Note: the PDK is modified. The flow below ran on ASAP7 with modified .lib files, in which the cells' delays, pin capacitances and power were randomly rescaled. The results are therefore not those of the original ASAP7. The other PDK files (.lef, .gds, wire RC) are unchanged.

===== src/rtl/mem_pkg.sv =====
// mem_pkg: op/state encodings and access-size helpers for the data-memory unit
package mem_pkg;
    typedef enum logic [2:0] {OP_LW, OP_LH, OP_LHU, OP_LB, OP_LBU, OP_SW, OP_SH, OP_SB} op_t;
    typedef enum logic [1:0] {IDLE, ISSUE, RESP} state_t;
    function automatic logic is_store(input op_t op);
        return op >= OP_SW;
    endfunction
    // 0 = byte, 1 = half, 2 = word
    function automatic logic [1:0] size(input op_t op);
        return (op == OP_LW || op == OP_SW) ? 2'd2 :
               (op == OP_LH || op == OP_LHU || op == OP_SH) ? 2'd1 : 2'd0;
    endfunction
    function automatic logic misaligned(input op_t op, input logic [1:0] a);
        return size(op) == 2'd2 ? a != 2'b00 : size(op) == 2'd1 ? a[0] : 1'b0;
    endfunction
endpackage


===== src/rtl/load_align.sv =====
// load_align: pick the addressed byte/half out of a read word and extend it to 32 bits
module load_align
    import mem_pkg::*;
(
    input  logic [31:0] rdata,
    input  logic [1:0]  addr,
    input  op_t         op,
    output logic [31:0] result
);
    logic [7:0]  b;
    logic [15:0] h;
    assign b = rdata[8*addr +: 8];
    assign h = addr[1] ? rdata[31:16] : rdata[15:0];
    always_comb begin
        result = op == OP_LB  ? {{24{b[7]}}, b} :
                 op == OP_LBU ? {24'b0, b} :
                 op == OP_LH  ? {{16{h[15]}}, h} :
                 op == OP_LHU ? {16'b0, h} : rdata;
    end
endmodule


===== src/rtl/mem_access_unit.sv =====
// mem_access_unit: MEM-stage load/store sequencer with lane steering, timeout and load extension
module mem_access_unit
    import mem_pkg::*;
#(
    parameter int TIMEOUT = 16
) (
    input  logic        clk,
    input  logic        reset,
    input  logic        req_valid,
    output logic        req_ready,
    input  logic [2:0]  req_op,
    input  logic [31:0] req_addr,
    input  logic [31:0] req_wdata,
    output logic        mem_req,
    output logic        mem_we,
    output logic [31:0] mem_addr,
    output logic [3:0]  mem_be,
    output logic [31:0] mem_wdata,
    input  logic        mem_ack,
    input  logic [31:0] mem_rdata,
    output logic        resp_valid,
    output logic [31:0] resp_rdata,
    output logic        resp_err
);
    localparam int CW = $clog2(TIMEOUT + 1);
    state_t         state;
    op_t            op_q;
    logic [1:0]     a_q;
    logic [CW-1:0]  cnt;
    op_t            op_in;
    logic [1:0]     a_in;
    logic [3:0]     be_n;
    logic [31:0]    wd_n;
    logic [31:0]    ld;
    assign op_in     = op_t'(req_op);
    assign a_in      = req_addr[1:0];
    assign req_ready = state == IDLE;
    always_comb begin
        be_n = size(op_in) == 2'd0 ? 4'b0001 << a_in :
               size(op_in) == 2'd1 ? (a_in[1] ? 4'b1100 : 4'b0011) : 4'b1111;
        wd_n = !is_store(op_in)    ? 32'b0 :
               size(op_in) == 2'd0 ? {4{req_wdata[7:0]}} :
               size(op_in) == 2'd1 ? {2{req_wdata[15:0]}} : req_wdata;
    end
    load_align u_align (.rdata(mem_rdata), .addr(a_q), .op(op_q), .result(ld));
    always_ff @(posedge clk) begin
        if (reset) begin
            state      <= IDLE;
            op_q       <= OP_LW;
            a_q        <= 2'b00;
            cnt        <= '0;
            mem_req    <= 1'b0;
            mem_we     <= 1'b0;
            mem_addr   <= '0;
            mem_be     <= '0;
            mem_wdata  <= '0;
            resp_valid <= 1'b0;
            resp_rdata <= '0;
            resp_err   <= 1'b0;
        end else begin
            resp_valid <= 1'b0;
            case (state)
                IDLE: if (req_valid) begin
                    op_q <= op_in;
                    a_q  <= a_in;
                    cnt  <= '0;
                    if (misaligned(op_in, a_in)) begin
                        state      <= RESP;
                        resp_valid <= 1'b1;
                        resp_err   <= 1'b1;
                        resp_rdata <= '0;
                    end else begin
                        state     <= ISSUE;
                        mem_req   <= 1'b1;
                        mem_we    <= is_store(op_in);
                        mem_addr  <= {req_addr[31:2], 2'b00};
                        mem_be    <= be_n;
                        mem_wdata <= wd_n;
                    end
                end
                ISSUE: if (mem_ack || cnt == CW'(TIMEOUT - 1)) begin
                    // an ack in the final allowed cycle beats the timeout
                    state      <= RESP;
                    mem_req    <= 1'b0;
                    mem_we     <= 1'b0;
                    resp_valid <= 1'b1;
                    resp_err   <= !mem_ack;
                    resp_rdata <= (!mem_ack || is_store(op_q)) ? 32'b0 : ld;
                end else begin
                    cnt <= cnt + 1'b1;
                end
                default: state <= IDLE;
            endcase
        end
    end
endmodule


===== config.mk =====
export PLATFORM = asap7
export DESIGN_NAME = mem_access_unit
export DESIGN_NICKNAME = d
export VERILOG_FILES = /design/src/rtl/mem_pkg.sv /design/src/rtl/load_align.sv /design/src/rtl/mem_access_unit.sv
export SDC_FILE = /design/constraint.sdc
export NUM_CORES = 1
export LEC_CHECK = 0
export ABC_AREA = 0
export BUFFER_PORTS_ARGS = -buffer_cell BUFx2_ASAP7_75t_R
export CAP_MARGIN = 20
export CORE_MARGIN = 1.5
export CORE_UTILIZATION = 48
export CORNER = TC
export DETAILED_ROUTE_END_ITERATION = 12
export PLACE_DENSITY = 0.74
export SYNTH_ARGS = -nofsm -noshare
export SYNTH_HDL_FRONTEND = slang
export SYNTH_SLANG_ARGS = --single-unit
export TC_NLDM_LIB_FILES = /design/modified/asap7sc7p5t_AO_RVT_TT_nldm_211120.lib /design/modified/asap7sc7p5t_INVBUF_RVT_TT_nldm_220122.lib /design/modified/asap7sc7p5t_OA_RVT_TT_nldm_211120.lib /design/modified/asap7sc7p5t_SIMPLE_RVT_TT_nldm_211120.lib /design/modified/asap7sc7p5t_SEQ_RVT_TT_nldm_220123.lib

===== constraint.sdc =====
# times in ps, capacitances in fF
create_clock -name clk -period 380 [get_ports clk]
set_input_delay 76 -clock clk [delete_from_list [all_inputs] [get_ports clk]]
set_output_delay 76 -clock clk [all_outputs]
set_load 2 [all_outputs]

===== asap7_excerpts/config.mk =====
# Excerpt of asap7/config.mk
# A value set with ?= is a default, which the design's own settings replace.
export DONT_USE_CELLS          = *x1p*_ASAP7* *xp*_ASAP7*
export DONT_USE_CELLS          += SDF* ICG*
export PLACE_DENSITY ?= 0.60
export MIN_ROUTING_LAYER       ?= M2
export MIN_CLK_ROUTING_LAYER   ?= M4
export MAX_ROUTING_LAYER       ?= M7

===== asap7_excerpts/tech.lef =====
# Excerpt of asap7/lef/asap7_tech_1x_201209.lef
LAYER M1
  TYPE ROUTING ;
  DIRECTION VERTICAL ;
  PITCH 0.036 ;
  WIDTH 0.018 ;
END M1
LAYER M2
  TYPE ROUTING ;
  DIRECTION HORIZONTAL ;
  WIDTH 0.018 ;
  PITCH 0.045 0.036 ;
END M2
LAYER M3
  TYPE ROUTING ;
  DIRECTION VERTICAL ;
  PITCH 0.036 ;
  WIDTH 0.018 ;
END M3
LAYER M4
  TYPE ROUTING ;
  DIRECTION HORIZONTAL ;
  PITCH 0.048 ;
  WIDTH 0.024 ;
END M4
LAYER M5
  TYPE ROUTING ;
  DIRECTION VERTICAL ;
  PITCH 0.048 ;
  WIDTH 0.024 ;
END M5
LAYER M6
  TYPE ROUTING ;
  DIRECTION HORIZONTAL ;
  PITCH 0.064 ;
  WIDTH 0.032 ;
END M6
LAYER M7
  TYPE ROUTING ;
  DIRECTION VERTICAL ;
  PITCH 0.064 ;
  WIDTH 0.032 ;
  TYPE ROUTING ;
  DIRECTION VERTICAL ;
END M7
# Excerpt of asap7/lef/asap7sc7p5t_28_R_1x_220121a.lef
SITE asap7sc7p5t
  CLASS CORE ;
  SIZE 0.054 BY 0.270 ;
END asap7sc7p5t

===== asap7_excerpts/setRC.tcl =====
# Excerpt of asap7/setRC.tcl
# Resistance in kohm and capacitance in fF, per um of wire. Final timing uses extracted values instead.
set_layer_rc -layer M2 -resistance 4.62311E-02 -capacitance 1.84542E-01
set_layer_rc -layer M3 -resistance 3.63251E-02 -capacitance 1.53955E-01
set_layer_rc -layer M4 -resistance 2.03083E-02 -capacitance 1.89434E-01
set_layer_rc -layer M5 -resistance 1.93005E-02 -capacitance 1.71593E-01
set_layer_rc -layer M6 -resistance 1.18619E-02 -capacitance 1.76146E-01
set_layer_rc -layer M7 -resistance 1.25311E-02 -capacitance 1.47030E-01
set_wire_rc -signal -resistance 3.23151E-02 -capacitance 1.73323E-01
set_wire_rc -clock -resistance 5.13971E-02 -capacitance 1.44549E-01

===== asap7_excerpts/modified/cells.lib =====
/* modified .lib: these are not the original PDK's values */
/* Excerpt of the modified library that the flow read. It holds, for a selection of cell families,
   the type with the most instances after synthesis of the first run. It also covers part of the
   worst setup path after synthesis of the first run. Some of that path's arcs have their delay
   table, with only the index points near the path's slews and loads. Of an arc's conditions, only
   those that set its delay on the path are kept. Further tables are examples, with their first few
   index points only. All files have the units and conditions of the first. Other cells, attributes
   and tables are omitted. */
/* /design/modified/asap7sc7p5t_AO_RVT_TT_nldm_211120.lib (modified) */
library (asap7sc7p5t_AO_RVT_TT_nldm_211120) {
  delay_model : table_lookup;
  capacitive_load_unit (1,ff);
  leakage_power_unit : "1pW";
  time_unit : "1ps";
  voltage_unit : "1V";
  nom_voltage : 0.7;
  lu_table_template (delay_template_7x7_x1) {
    variable_1 : input_net_transition;
    variable_2 : total_output_net_capacitance;
  }
  cell (AO21x1_ASAP7_75t_R) {
    area : 0.08748;
    leakage_power () {
      value : 163.8;
    }
    pin (Y) {
      direction : output;
      function : "(A1 * A2) + (B)";
    }
    pin (A1) {
      direction : input;
      capacitance : 0.606067;
    }
    pin (A2) {
      direction : input;
      capacitance : 0.621322;
    }
    pin (B) {
      direction : input;
      capacitance : 0.622103;
    }
  }
  cell (AO32x1_ASAP7_75t_R) {
    area : 0.11664;
    pin (Y) {
      direction : output;
      function : "(A1 * A2 * A3) + (B1 * B2)";
      timing () {
        related_pin : "A2";
        timing_sense : positive_unate;
        timing_type : combinational;
        when : "(A1 * A3 * B1 * !B2)";
        cell_rise (delay_template_7x7_x1) {
          index_1 ("5, 10");
          index_2 ("0.72, 1.44");
          values ( \
            "19.8247, 23.1314", \
            "20.9277, 24.2372" \
          );
        }
      }
    }
    pin (A1) {
      direction : input;
      capacitance : 0.547615;
    }
    pin (A2) {
      direction : input;
      capacitance : 0.45439;
    }
    pin (A3) {
      direction : input;
      capacitance : 0.507206;
    }
    pin (B1) {
      direction : input;
      capacitance : 0.482926;
    }
    pin (B2) {
      direction : input;
      capacitance : 0.437235;
    }
  }
}
/* /design/modified/asap7sc7p5t_INVBUF_RVT_TT_nldm_220122.lib (modified) */
library (asap7sc7p5t_INVBUF_RVT_TT_nldm_211120) {
  lu_table_template (delay_template_7x7_x1) {
    variable_1 : input_net_transition;
    variable_2 : total_output_net_capacitance;
  }
  cell (BUFx2_ASAP7_75t_R) {
    area : 0.0729;
    leakage_power () {
      value : 201.91;
    }
    pin (Y) {
      direction : output;
      function : "A";
    }
    pin (A) {
      direction : input;
      capacitance : 0.587707;
    }
  }
  cell (BUFx6f_ASAP7_75t_R) {
    area : 0.1458;
    pin (Y) {
      direction : output;
      function : "A";
      timing () {
        related_pin : "A";
        timing_sense : positive_unate;
        timing_type : combinational;
        cell_rise (delay_template_7x7_x1) {
          index_1 ("40, 80");
          index_2 ("5.76, 11.52, 23.04");
          values ( \
            "29.9098, 34.626, 43.4031", \
            "37.5145, 42.3128, 51.1013" \
          );
        }
      }
    }
    pin (A) {
      direction : input;
      capacitance : 1.32316;
    }
  }
  cell (INVx1_ASAP7_75t_R) {
    area : 0.04374;
    leakage_power () {
      value : 101.806;
    }
    pin (Y) {
      direction : output;
      function : "!A";
    }
    pin (A) {
      direction : input;
      capacitance : 0.849301;
    }
  }
  cell (INVx2_ASAP7_75t_R) {
    area : 0.05832;
    pin (Y) {
      direction : output;
      function : "!A";
      timing () {
        related_pin : "A";
        timing_sense : negative_unate;
        timing_type : combinational;
        cell_fall (delay_template_7x7_x1) {
          index_1 ("40, 80");
          index_2 ("2.88, 5.76");
          values ( \
            "25.7393, 36.1049", \
            "34.1301, 48.6343" \
          );
        }
      }
    }
    pin (A) {
      direction : input;
      capacitance : 1.63415;
    }
  }
}
/* /design/modified/asap7sc7p5t_OA_RVT_TT_nldm_211120.lib (modified) */
library (asap7sc7p5t_OA_RVT_TT_nldm_211120) {
  lu_table_template (delay_template_7x7_x1) {
    variable_1 : input_net_transition;
    variable_2 : total_output_net_capacitance;
  }
  power_lut_template (power_template_7x7_x1) {
    variable_1 : input_transition_time;
    variable_2 : total_output_net_capacitance;
  }
  cell (OA211x2_ASAP7_75t_R) {
    area : 0.11664;
    leakage_power () {
      value : 381.855;
    }
    pin (Y) {
      direction : output;
      function : "(A1 * B * C) + (A2 * B * C)";
      timing () {
        related_pin : "A1";
        timing_sense : positive_unate;
        timing_type : combinational;
        cell_rise (delay_template_7x7_x1) {
          index_1 ("5, 10");
          index_2 ("1.44, 2.88, 5.76");
          values ( \
            "22.6628, 26.2695, 32.2912", \
            "23.8766, 27.4878, 33.5024" \
          );
        }
      }
      internal_power () {
        related_pin : "C";
        when : "(!A1 * A2 * B)";
        rise_power (power_template_7x7_x1) {
          index_1 ("5, 10");
          index_2 ("1.44, 2.88, 5.76");
          values ( \
            "0.233537, 0.241208, 0.251009", \
            "0.231091, 0.238935, 0.249409" \
          );
        }
      }
    }
    pin (A1) {
      direction : input;
      capacitance : 0.668686;
    }
    pin (A2) {
      direction : input;
      capacitance : 0.708164;
    }
    pin (B) {
      direction : input;
      capacitance : 0.539522;
    }
    pin (C) {
      direction : input;
      capacitance : 0.554102;
    }
  }
}
/* /design/modified/asap7sc7p5t_SIMPLE_RVT_TT_nldm_211120.lib (modified) */
library (asap7sc7p5t_SIMPLE_RVT_TT_nldm_211120) {
  lu_table_template (delay_template_7x7_x1) {
    variable_1 : input_net_transition;
    variable_2 : total_output_net_capacitance;
  }
  power_lut_template (power_template_7x7_x1) {
    variable_1 : input_transition_time;
    variable_2 : total_output_net_capacitance;
  }
  cell (AND2x2_ASAP7_75t_R) {
    area : 0.08748;
    leakage_power () {
      value : 277.104;
    }
    pin (Y) {
      direction : output;
      function : "(A * B)";
      timing () {
        related_pin : "A";
        timing_sense : positive_unate;
        timing_type : combinational;
        cell_rise (delay_template_7x7_x1) {
          index_1 ("5, 10");
          index_2 ("1.44, 2.88");
          values ( \
            "17.8557, 21.1482", \
            "18.9687, 22.2513" \
          );
        }
      }
    }
    pin (A) {
      direction : input;
      capacitance : 0.662157;
    }
    pin (B) {
      direction : input;
      capacitance : 0.721061;
    }
  }
  cell (MAJx2_ASAP7_75t_R) {
    area : 0.13122;
    leakage_power () {
      value : 245.801;
    }
    pin (Y) {
      direction : output;
      function : "(A * B) + (A * C) + (B * C)";
      timing () {
        related_pin : "A";
        timing_sense : positive_unate;
        timing_type : combinational;
        cell_rise (delay_template_7x7_x1) {
          index_1 ("5, 10, 20");
          index_2 ("1.44, 2.88");
          values ( \
            "32.0556, 37.7437", \
            "34.2376, 39.9145", \
            "39.0225, 44.6771" \
          );
        }
      }
    }
    pin (A) {
      direction : input;
      capacitance : 0.585666;
    }
    pin (B) {
      direction : input;
      capacitance : 1.10516;
    }
    pin (C) {
      direction : input;
      capacitance : 0.93983;
    }
  }
  cell (NAND2x1_ASAP7_75t_R) {
    area : 0.08748;
    leakage_power () {
      value : 122.256;
    }
    pin (Y) {
      direction : output;
      function : "(!A) + (!B)";
      timing () {
        related_pin : "B";
        timing_sense : negative_unate;
        timing_type : combinational;
        cell_rise (delay_template_7x7_x1) {
          index_1 ("20, 40");
          index_2 ("2.88, 5.76");
          values ( \
            "21.972, 33.1259", \
            "28.9896, 40.5617" \
          );
        }
      }
      internal_power () {
        related_pin : "B";
        rise_power (power_template_7x7_x1) {
          index_1 ("5, 10");
          index_2 ("0.72, 1.44");
          values ( \
            "0.267575, 0.278219", \
            "0.257048, 0.265388" \
          );
        }
      }
    }
    pin (A) {
      direction : input;
      capacitance : 1.11891;
    }
    pin (B) {
      direction : input;
      capacitance : 1.11907;
    }
  }
  cell (NOR2x1_ASAP7_75t_R) {
    area : 0.08748;
    leakage_power () {
      value : 102.578;
    }
    pin (Y) {
      direction : output;
      function : "(!A * !B)";
      timing () {
        related_pin : "A";
        timing_sense : negative_unate;
        timing_type : combinational;
        cell_rise (delay_template_7x7_x1) {
          index_1 ("5, 10, 20");
          index_2 ("0.72, 1.44");
          values ( \
            "10.0658, 13.1087", \
            "11.6966, 14.7635", \
            "14.2857, 17.6984" \
          );
        }
      }
    }
    pin (A) {
      direction : input;
      capacitance : 1.24169;
    }
    pin (B) {
      direction : input;
      capacitance : 1.2613;
    }
  }
  cell (OR3x1_ASAP7_75t_R) {
    area : 0.08748;
    leakage_power () {
      value : 146.204;
    }
    pin (Y) {
      direction : output;
      function : "(A) + (B) + (C)";
      timing () {
        related_pin : "A";
        timing_sense : positive_unate;
        timing_type : combinational;
        cell_fall (delay_template_7x7_x1) {
          index_1 ("40, 80");
          index_2 ("2.88, 5.76, 11.52");
          values ( \
            "49.699, 61.1113, 82.4012", \
            "59.0501, 70.8889, 92.3529" \
          );
        }
      }
    }
    pin (A) {
      direction : input;
      capacitance : 0.573764;
    }
    pin (B) {
      direction : input;
      capacitance : 0.53647;
    }
    pin (C) {
      direction : input;
      capacitance : 0.536748;
    }
  }
  cell (TIELOx1_ASAP7_75t_R) {
    area : 0.04374;
    leakage_power () {
      value : 2.36749;
    }
    pin (L) {
      direction : output;
      function : "0";
    }
  }
  cell (XNOR2x2_ASAP7_75t_R) {
    area : 0.16038;
    leakage_power () {
      value : 354.805;
    }
    pin (Y) {
      direction : output;
      function : "(A * B) + (!A * !B)";
      timing () {
        related_pin : "A";
        timing_sense : positive_unate;
        timing_type : combinational;
        when : "B";
        cell_rise (delay_template_7x7_x1) {
          index_1 ("5, 10");
          index_2 ("1.44, 2.88, 5.76");
          values ( \
            "23.4613, 27.4207, 34.2203", \
            "24.6983, 28.6572, 35.4582" \
          );
        }
      }
    }
    pin (A) {
      direction : input;
      capacitance : 1.2839;
    }
    pin (B) {
      direction : input;
      capacitance : 1.24126;
    }
  }
}
/* /design/modified/asap7sc7p5t_SEQ_RVT_TT_nldm_220123.lib (modified) */
library (asap7sc7p5t_SEQ_RVT_TT_nldm_220123) {
  lu_table_template (delay_template_7x7) {
    variable_1 : input_net_transition;
    variable_2 : total_output_net_capacitance;
  }
  power_lut_template (passive_power_template_7x1) {
    variable_1 : input_transition_time;
  }
  cell (DFFHQNx1_ASAP7_75t_R) {
    area : 0.2916;
    leakage_power () {
      value : 282.577;
    }
    pin (QN) {
      direction : output;
      function : "IQN";
      timing () {
        related_pin : "CLK";
        timing_sense : non_unate;
        timing_type : rising_edge;
        cell_rise (delay_template_7x7) {
          index_1 ("5, 10");
          index_2 ("1.44, 2.88, 5.76, 11.52");
          values ( \
            "69.3564, 79.9912, 97.8234, 129.494", \
            "71.6762, 82.3133, 100.143, 131.814" \
          );
        }
      }
    }
    pin (CLK) {
      direction : input;
      capacitance : 0.636146;
      internal_power () {
        when : "(!D * !QN)";
        fall_power (passive_power_template_7x1) {
          index_1 ("5, 10");
          values ( \
            "0.45907, 0.456324" \
          );
        }
      }
    }
    pin (D) {
      direction : input;
      capacitance : 0.748821;
    }
    ff (IQN,IQNN) {
      clocked_on : "CLK";
      next_state : "!D";
    }
  }
}

(results with the modified .lib)
Cells and area after synthesis of the first run, for the excerpt's cell types.
Instances and area: INVx1 (count 129, area 5.642 µm²); DFFHQNx1 (count 114, area 33.242 µm²); NAND2x1 (count 70, area 6.124 µm²); AND2x2 (count 66, area 5.774 µm²); OA211x2 (count 53, area 6.182 µm²); AO21x1 (count 36, area 3.149 µm²); AO32x1 (count 33, area 3.849 µm²); BUFx2 (count 33, area 2.406 µm²); OR3x1 (count 13, area 1.137 µm²); NOR2x1 (count 8, area 0.700 µm²); BUFx6f (count 7, area 1.021 µm²); INVx2 (count 4, area 0.233 µm²); XNOR2x2 (count 2, area 0.321 µm²); MAJx2 (count 2, area 0.262 µm²); TIELOx1 (count 1, area 0.044 µm²); types not in the excerpt (21) (count 140, area 17.379 µm²); all cells (count 711, area 87.465 µm²).

Slew, load and delay along the worst setup path after synthesis of the first run. Ideal clock, no wire load.

Path kind: register to register. Clock arrival at the launching flip-flop: 0.0 ps.

Arc by arc: DFFHQNx1 (timing arc CLK to QN, transitions rise to rise, slew at the input 0.0 ps, fanout 5, output load 3.94 fF, cell delay 84.2 ps); INVx2 (timing arc A to Y, transitions rise to fall, slew at the input 61.4 ps, fanout 5, output load 4.65 fF, cell delay 37.9 ps); OR3x1 (timing arc A to Y, transitions fall to fall, slew at the input 42.9 ps, fanout 3, output load 2.91 fF, cell delay 50.5 ps); NAND2x1 (timing arc B to Y, transitions fall to rise, slew at the input 30.5 ps, fanout 7, output load 4.76 fF, cell delay 33.1 ps); BUFx6f (timing arc A to Y, transitions rise to rise, slew at the input 47.3 ps, fanout 10, output load 14.24 fF, cell delay 38.1 ps); OR3x1 (timing arc A to Y, transitions rise to rise, slew at the input 28.5 ps, fanout 1, output load 0.45 fF, cell delay 20.3 ps); AO32x1 (timing arc A2 to Y, transitions rise to rise, slew at the input 8.8 ps, fanout 1, output load 0.75 fF, cell delay 20.8 ps).

Arrival time: 285.0 ps. Required time: 352.5 ps. Slack: 67.5 ps.

(results with the modified .lib)
==> flow_metrics.tcl, run 1 <==
set metrics [dict create \
    clock_latency_ps 96 \
    syn_area_um2 87.5 \
    finalCriticalPeriod_ps 344 \
    crit_buf_inv 2 \
    cts_made_buffers 17 \
    p_per_area_nw_per_um2 9450 \
    setup_viol 0 \
    power_leakage_nw 154 \
    drt-m2-wl_um 801 \
    grt_pass1_wl_mm 3.24 \
    final_cell_mix "BUFx2 (228), INVx1 (128), DFFHQNx1 (113)" \
    async_flop_share_pct 0 \
    final-max-slew-violation-count 0 \
    grt_max_degree 45 \
    worstSetupPathType "flip-flop to flip-flop" \
    highest_layer "M5" \
    grt_overflow 0 \
    grt_pass1_vias 6425 \
    status "complete, no violations" \
    power_w 0.00104 \
    drt.antenna.violating_nets 0 \
    syn_area_per_cell_um2 0.123 \
    crit_fanout 32 \
    wl_mm 2.16 \
    drv_cap 0 \
    routedWlPerCell_um 2.07 \
    p_comb_share_pct 24.2 \
    hold_viol 0 \
    root_buffer "BUFx4" \
    fp.coreArea_um2 178 \
    portBuffers 205 \
    cp-end-kind "flip-flop" \
    crit_family "flip-flops" \
    initial_utilization_pct 49.2 \
    seq_area_frac_synth_pct 38.0 \
    synth_warnings 1 \
    critPathSlowestCell "DFFHQNx1" \
    layout-drive-gt1-share_pct 46.0 \
    numClockSinks 114 \
    tns_ps 0 \
    p_sw_w 0.000340 \
    crit_chain "INVx1, NOR2x1, OA21x2, AOI211x1, BUFx3, AO32x1" \
    clock_skew_ps 6.11 \
    cts_tree "built" \
    drcViolationCount 0 \
    gp_congestion 0.570 \
    seq_power_share_pct 31.1 \
    utilization_pct 62.2 \
    dieArea_um2 272 \
    synth_seq_cells 114 \
    cts_buffer_depth 2 \
    drtIter0Drc 251 \
    num_antenna_cells 0 \
    synthFlopType "DFFHQNx1" \
    drtPass1Iterations 4 \
    cts_hold_buffers 0 \
    area_delta_synth_final_pct 26.4 \
    m4_length_um 267 \
    swShare_pct 32.5 \
    worst_path_largest_cell_delay_ps 95 \
    fmax_mhz 2910 \
    ctsResizeCount 0 \
    p_int_w 0.000705 \
    hold_path_class "primary input to flip-flop" \
    yosysUniqueCellTypes 36 \
    relSlewSlack_pct 56.0 \
    vias 7162 \
    wl_m3_um 943 \
    crit_arrival_ps 420 \
    start_kind "flip-flop" \
    fp.dieW_um 16.5 \
    die_h_um 16.5 \
    grtUsageTotal_pct 9.42 \
    cts_setup_buffers 0 \
    tightest_slew_ps 141 \
    layout.nets 1035 \
    layout_commonest_cell "BUFx2" \
    pwr-share-clk_pct 44.6 \
    viasPerCell 6.87 \
    ir_drop_mv 3.07 \
    rows 49 \
    cts-htree-levels 4 \
    netlist_instances 711 \
    period_share_pct 90.5 \
    clk_transition_reported_paths_ps 18 \
    required_ps 456 \
    rsz0062_at_grt "false" \
    io_pins 208 \
    hpwl_mm 1.66 \
]
flip-flops by register name (all words and copies together), names as in the netlist, 2 cells and up:
register,flops
mem_wdata,32
resp_rdata,32
mem_addr,30
cnt,5
mem_be,4
op_q,3
a_q,2
state,2
logic make-up (layout without fill, tap and decap cells):
family	after synthesis	after routing	share of synthesized area, %
AOI/OAI and AO/OA	228	228	30.9
xor gates and xnor gates	4	4	0.750
adders and majority gates	2	2	0.300
buffers and inverters	181	414	11.5
DFF	114	114	38.0
other	1	2	0.0500
and+or+nand+nor	181	181	18.5
cells in the mapped netlist (6+ instances only):
cell type,number,area share [%]
AO32x1,33,4.4
DFFHQNx1,114,38
BUFx6f,7,1.2
BUFx2,33,2.8
AO21x1,36,3.6
OA211x2,53,7.1
INVx1,129,6.5
NAND2x1,70,7.0
NOR2x1,8,0.80
AOI21x1,21,2.8
AO221x1,16,2.7
OA21x2,15,1.8
AND2x2,66,6.6
AND3x1,15,1.5
BUFx3,6,0.60
OR3x1,13,1.3
OAI21x1,26,3.5
AO22x1,16,2.4
layout make-up:
class,instances,area (um^2)
multi-input combinational,415,44.1
sequential,114,33.3
clock inverter,5,0.365
timing repair buffer,249,18.6
tie,2,0.0875
tap,98,2.86
clock buffer,27,5.44
inverter,133,5.89
fill,1067,67.3
per-stage QoR:
stage	setup WS (ps)	instances	instance area, um^2	hold slack [ps]
final	36.2	1043	111	6.20
after CTS	45.7	1020	109	0.759
after global placement	41.4	988	103	73.7
after detailed placement	38.7	988	103	72.5
after floorplan	67.5	712	87.5	70.6
after global routing	29.3	1043	111	0.0883
metal layers:
layer,GRT usage (%),vias up
M6,0,0
M5,4.47,0
M1,-,2848
M3,17.0,488
M4,4.09,143
M7,0,-
M2,21.0,3683
path summary, 6_finish.rpt:
| path | end | cells after the start | startpoint | slack, ps |
|---|---|---|---|---|
| worst max-delay path | resp_rdata[31] | 6 | state[1] | 36 |
| worst max register to register | resp_rdata[31] | 6 | state[1] | 36 |
| worst min register to register | cnt[3] | 1 | cnt[3] | 73 |
| worst min-delay path | mem_addr[25] | 2 | req_addr[25] | 6 |
power groups by stage:
stage | Combinational (W) | Clock (W) | Sequential (W)
after floorplan | 0.000195 | 0 | 0.000333
after global placement | 0.000248 | 0 | 0.000335
after detailed placement | 0.000249 | 0 | 0.000335
after CTS | 0.000250 | 0.000471 | 0.000325
after global routing | 0.000264 | 0.000483 | 0.000326
final | 0.000253 | 0.000466 | 0.000325
No activity file was read; power rests on OpenSTA's default activity.
==> run 2, diff against run 1 <==
--- a/config.mk
+++ b/config.mk
@@ -5,14 +5,13 @@
 export SDC_FILE = /design/constraint.sdc
 export NUM_CORES = 1
 export LEC_CHECK = 0
-export ABC_AREA = 0
+export ABC_AREA = 1
 export BUFFER_PORTS_ARGS = -buffer_cell BUFx2_ASAP7_75t_R
-export CAP_MARGIN = 20
 export CORE_MARGIN = 1.5
 export CORE_UTILIZATION = 48
 export CORNER = TC
 export DETAILED_ROUTE_END_ITERATION = 12
-export PLACE_DENSITY = 0.74
+export PLACE_DENSITY = 0.72
 export SYNTH_ARGS = -nofsm -noshare
 export SYNTH_HDL_FRONTEND = slang
 export SYNTH_SLANG_ARGS = --single-unit
(results with the modified .lib)
==> flow_metrics.tcl, run 2 <==
set metrics [dict create \
    status "complete, no violations" \
    fin_hold_ws_ps 7.62 \
    p_per_area_nw_per_um2 8420 \
    ctsResizeCount 0 \
    layout.nets 1234 \
    area_delta_synth_final_pct 21.3 \
    seq_power_share_pct 28.4 \
    crit_arrival_ps 417 \
    grt_max_degree 55 \
    relSlewSlack_pct 43.8 \
    wl_m3_mm 1.20 \
    rsz0062_at_grt "false" \
    hpwl_mm 1.95 \
    num_antenna_cells 0 \
    drtPass1Iterations 4 \
    power_leakage_nw 180 \
    p_int_w 0.000636 \
    cts_buffer_depth 2 \
    drt.antenna.violating_nets 0 \
    dieArea_um2 328 \
    synth.most_common_cell "AOI21x1" \
    gp_congestion 0.565 \
    final_cell_area_um2 133 \
    synthFlopType "DFFHQNx1" \
    synth_warnings 1 \
    numClockSinks 114 \
    synthTopCellsByArea "DFFHQNx1 (30%), AOI21x1 (18%), OAI21x1 (9.6%), AO21x1 (8.0%), NAND2x1 (7.2%)" \
    setup_viol 0 \
    grt_overflow 0 \
    power_w 0.00112 \
    required_ps 456 \
    final-max-slew-violation-count 0 \
    p_sw_w 0.000481 \
    io_pins 208 \
    fp.dieW_um 18.1 \
    synth_seq_cells 114 \
    p_comb_share_pct 30.4 \
    cts-htree-levels 4 \
    drtIter0Drc 137 \
    filler_cell_count 1234 \
    root_buffer "BUFx4" \
    portBuffers 205 \
    grtUsageTotal_pct 9.54 \
    worstSetupPathType "flip-flop to flip-flop" \
    synthTopCellsByCount "AOI21x1 (171), INVx1 (138), DFFHQNx1 (114), AO21x1 (100)" \
    final_cell_mix "BUFx2 (236), AOI21x1 (171), INVx1 (138)" \
    swShare_pct 43.0 \
    async_flop_share_pct 0 \
    drv_cap 0 \
    layout_commonest_cell "BUFx2" \
    tns_ps 0 \
    die_h_um 18.1 \
    m4_length_um 319 \
    grt_pass1_wl_mm 4.05 \
    seq_area_frac_synth_pct 30.4 \
    pwr-share-clk_pct 41.3 \
    syn_area_per_cell_um2 0.119 \
    wl_mm 2.59 \
    utilization_pct 59.4 \
    viasPerCell 6.85 \
    yosysUniqueCellTypes 23 \
    cp-end-kind "flip-flop" \
    start_kind "flip-flop" \
    cts_made_buffers 17 \
    syn_area_um2 109 \
    finalCriticalPeriod_ps 342 \
    synth_top_area_cell "DFFHQNx1" \
    drcViolationCount 0 \
    drt-m2-wl_um 955 \
    largestRegisters "mem_wdata x32, resp_rdata x32, mem_addr x30" \
    clock_skew_ps 6.54 \
    crit_fanout 32 \
    layout-drive-gt1-share_pct 33.8 \
    period_share_pct 89.9 \
    synth_top_area_share_pct 30.4 \
    clock_latency_ps 98 \
    vias 8595 \
    fp.coreArea_um2 224 \
    grt_pass1_vias 8044 \
    crit_start "cnt[0]" \
    cts_tree "built" \
    hold_path_class "primary input to flip-flop" \
    initial_utilization_pct 48.9 \
    min_from "req_op[0]" \
    routedWlPerCell_um 2.07 \
    fmax_mhz 2930 \
    rows 55 \
    hold_viol 0 \
    tightest_slew_ps 180 \
    netlist_instances 923 \
    ir_drop_mv 4.96 \
    placed_cell_area_um2 124 \
    clk_transition_reported_paths_ps 21 \
    rr_startpoint "cnt[0]" \
]
run 2: cell count changes after synthesis, sizes merged, moves of 31 or more:
cell	delta
AO21	+64
AO32	-33
AND2	-31
NAND3	+36
OA211	-52
OAI21	+64
BUF	+33
AOI21	+150
run 2: power groups by stage:
stage,combinational [W],clock [W],sequential (W)
detailed placement,0.000335,0,0.000329
finish,0.000339,0.000461,0.000317
floorplan,0.000281,0,0.000326
global placement,0.000334,0,0.000329
CTS,0.000341,0.000464,0.000317
global route,0.000354,0.000477,0.000318
run 2: what timing repair did:
action / CTS / global route
hold buffers: 31 / 1
hold endpoints to repair: 31 / 1
setup buffers: 0 / 0
run 2: cell families after synthesis:
kind of cell	after synthesis	share of synthesized area (%)
AOI/OAI and AO/OA	402	39.6
other	1	0.0400
buffers and inverters	223	12.6
DFF	114	30.4
and+or+nand+nor	183	17.4
run 2: through the flow:
step	std cells	setup WS, ps
2_1_floorplan	924	37.2
3_3_place_gp	1190	25.0
3_5_place_dp	1190	21.0
4_1_cts	1253	42.4
5_1_grt	1254	28.0
6_report	1254	38.3
run 2: per-layer routing:
metal,GRT usage (%),share of wire [%]
M7,0,0
M6,0,0
M5,2.80,4.4
M4,4.89,12
M3,18.2,46
M2,20.9,37
run 2: final timing paths:
| kind | end | slack (ps) | cells past startpoint |
|---|---|---|---|
| setup / recovery | resp_rdata[12] | 38 | 7 |
| hold / removal | op_q[0] | 8 | 2 |
| setup reg to reg | resp_rdata[12] | 38 | 7 |
| hold reg to reg | resp_err | 69 | 1 |
run 2: cell type report:
cell class              instances  area, um^2  share of cell area [%]
multi-input cells             585        62.4                    47.0
flip-flops and latches        114        33.3                    25.0
repair buffers                269        21.1                    15.9
inverters                     142        6.27                    4.72
clock inverters                14        2.86                    2.15
tie cells                       2      0.0875                  0.0659
clock buffers                  18        3.69                    2.78
well taps                     110        3.21                    2.42
run 2: worst max-delay path: stages, from the launching register on:
cell      delay [ps]
DFFHQNx1         100
NOR2x1            39
AND2x2            32
AOI21x1           22
OA21x2            35
BUFx10            47
OAI21x1           16
AOI21x1           13
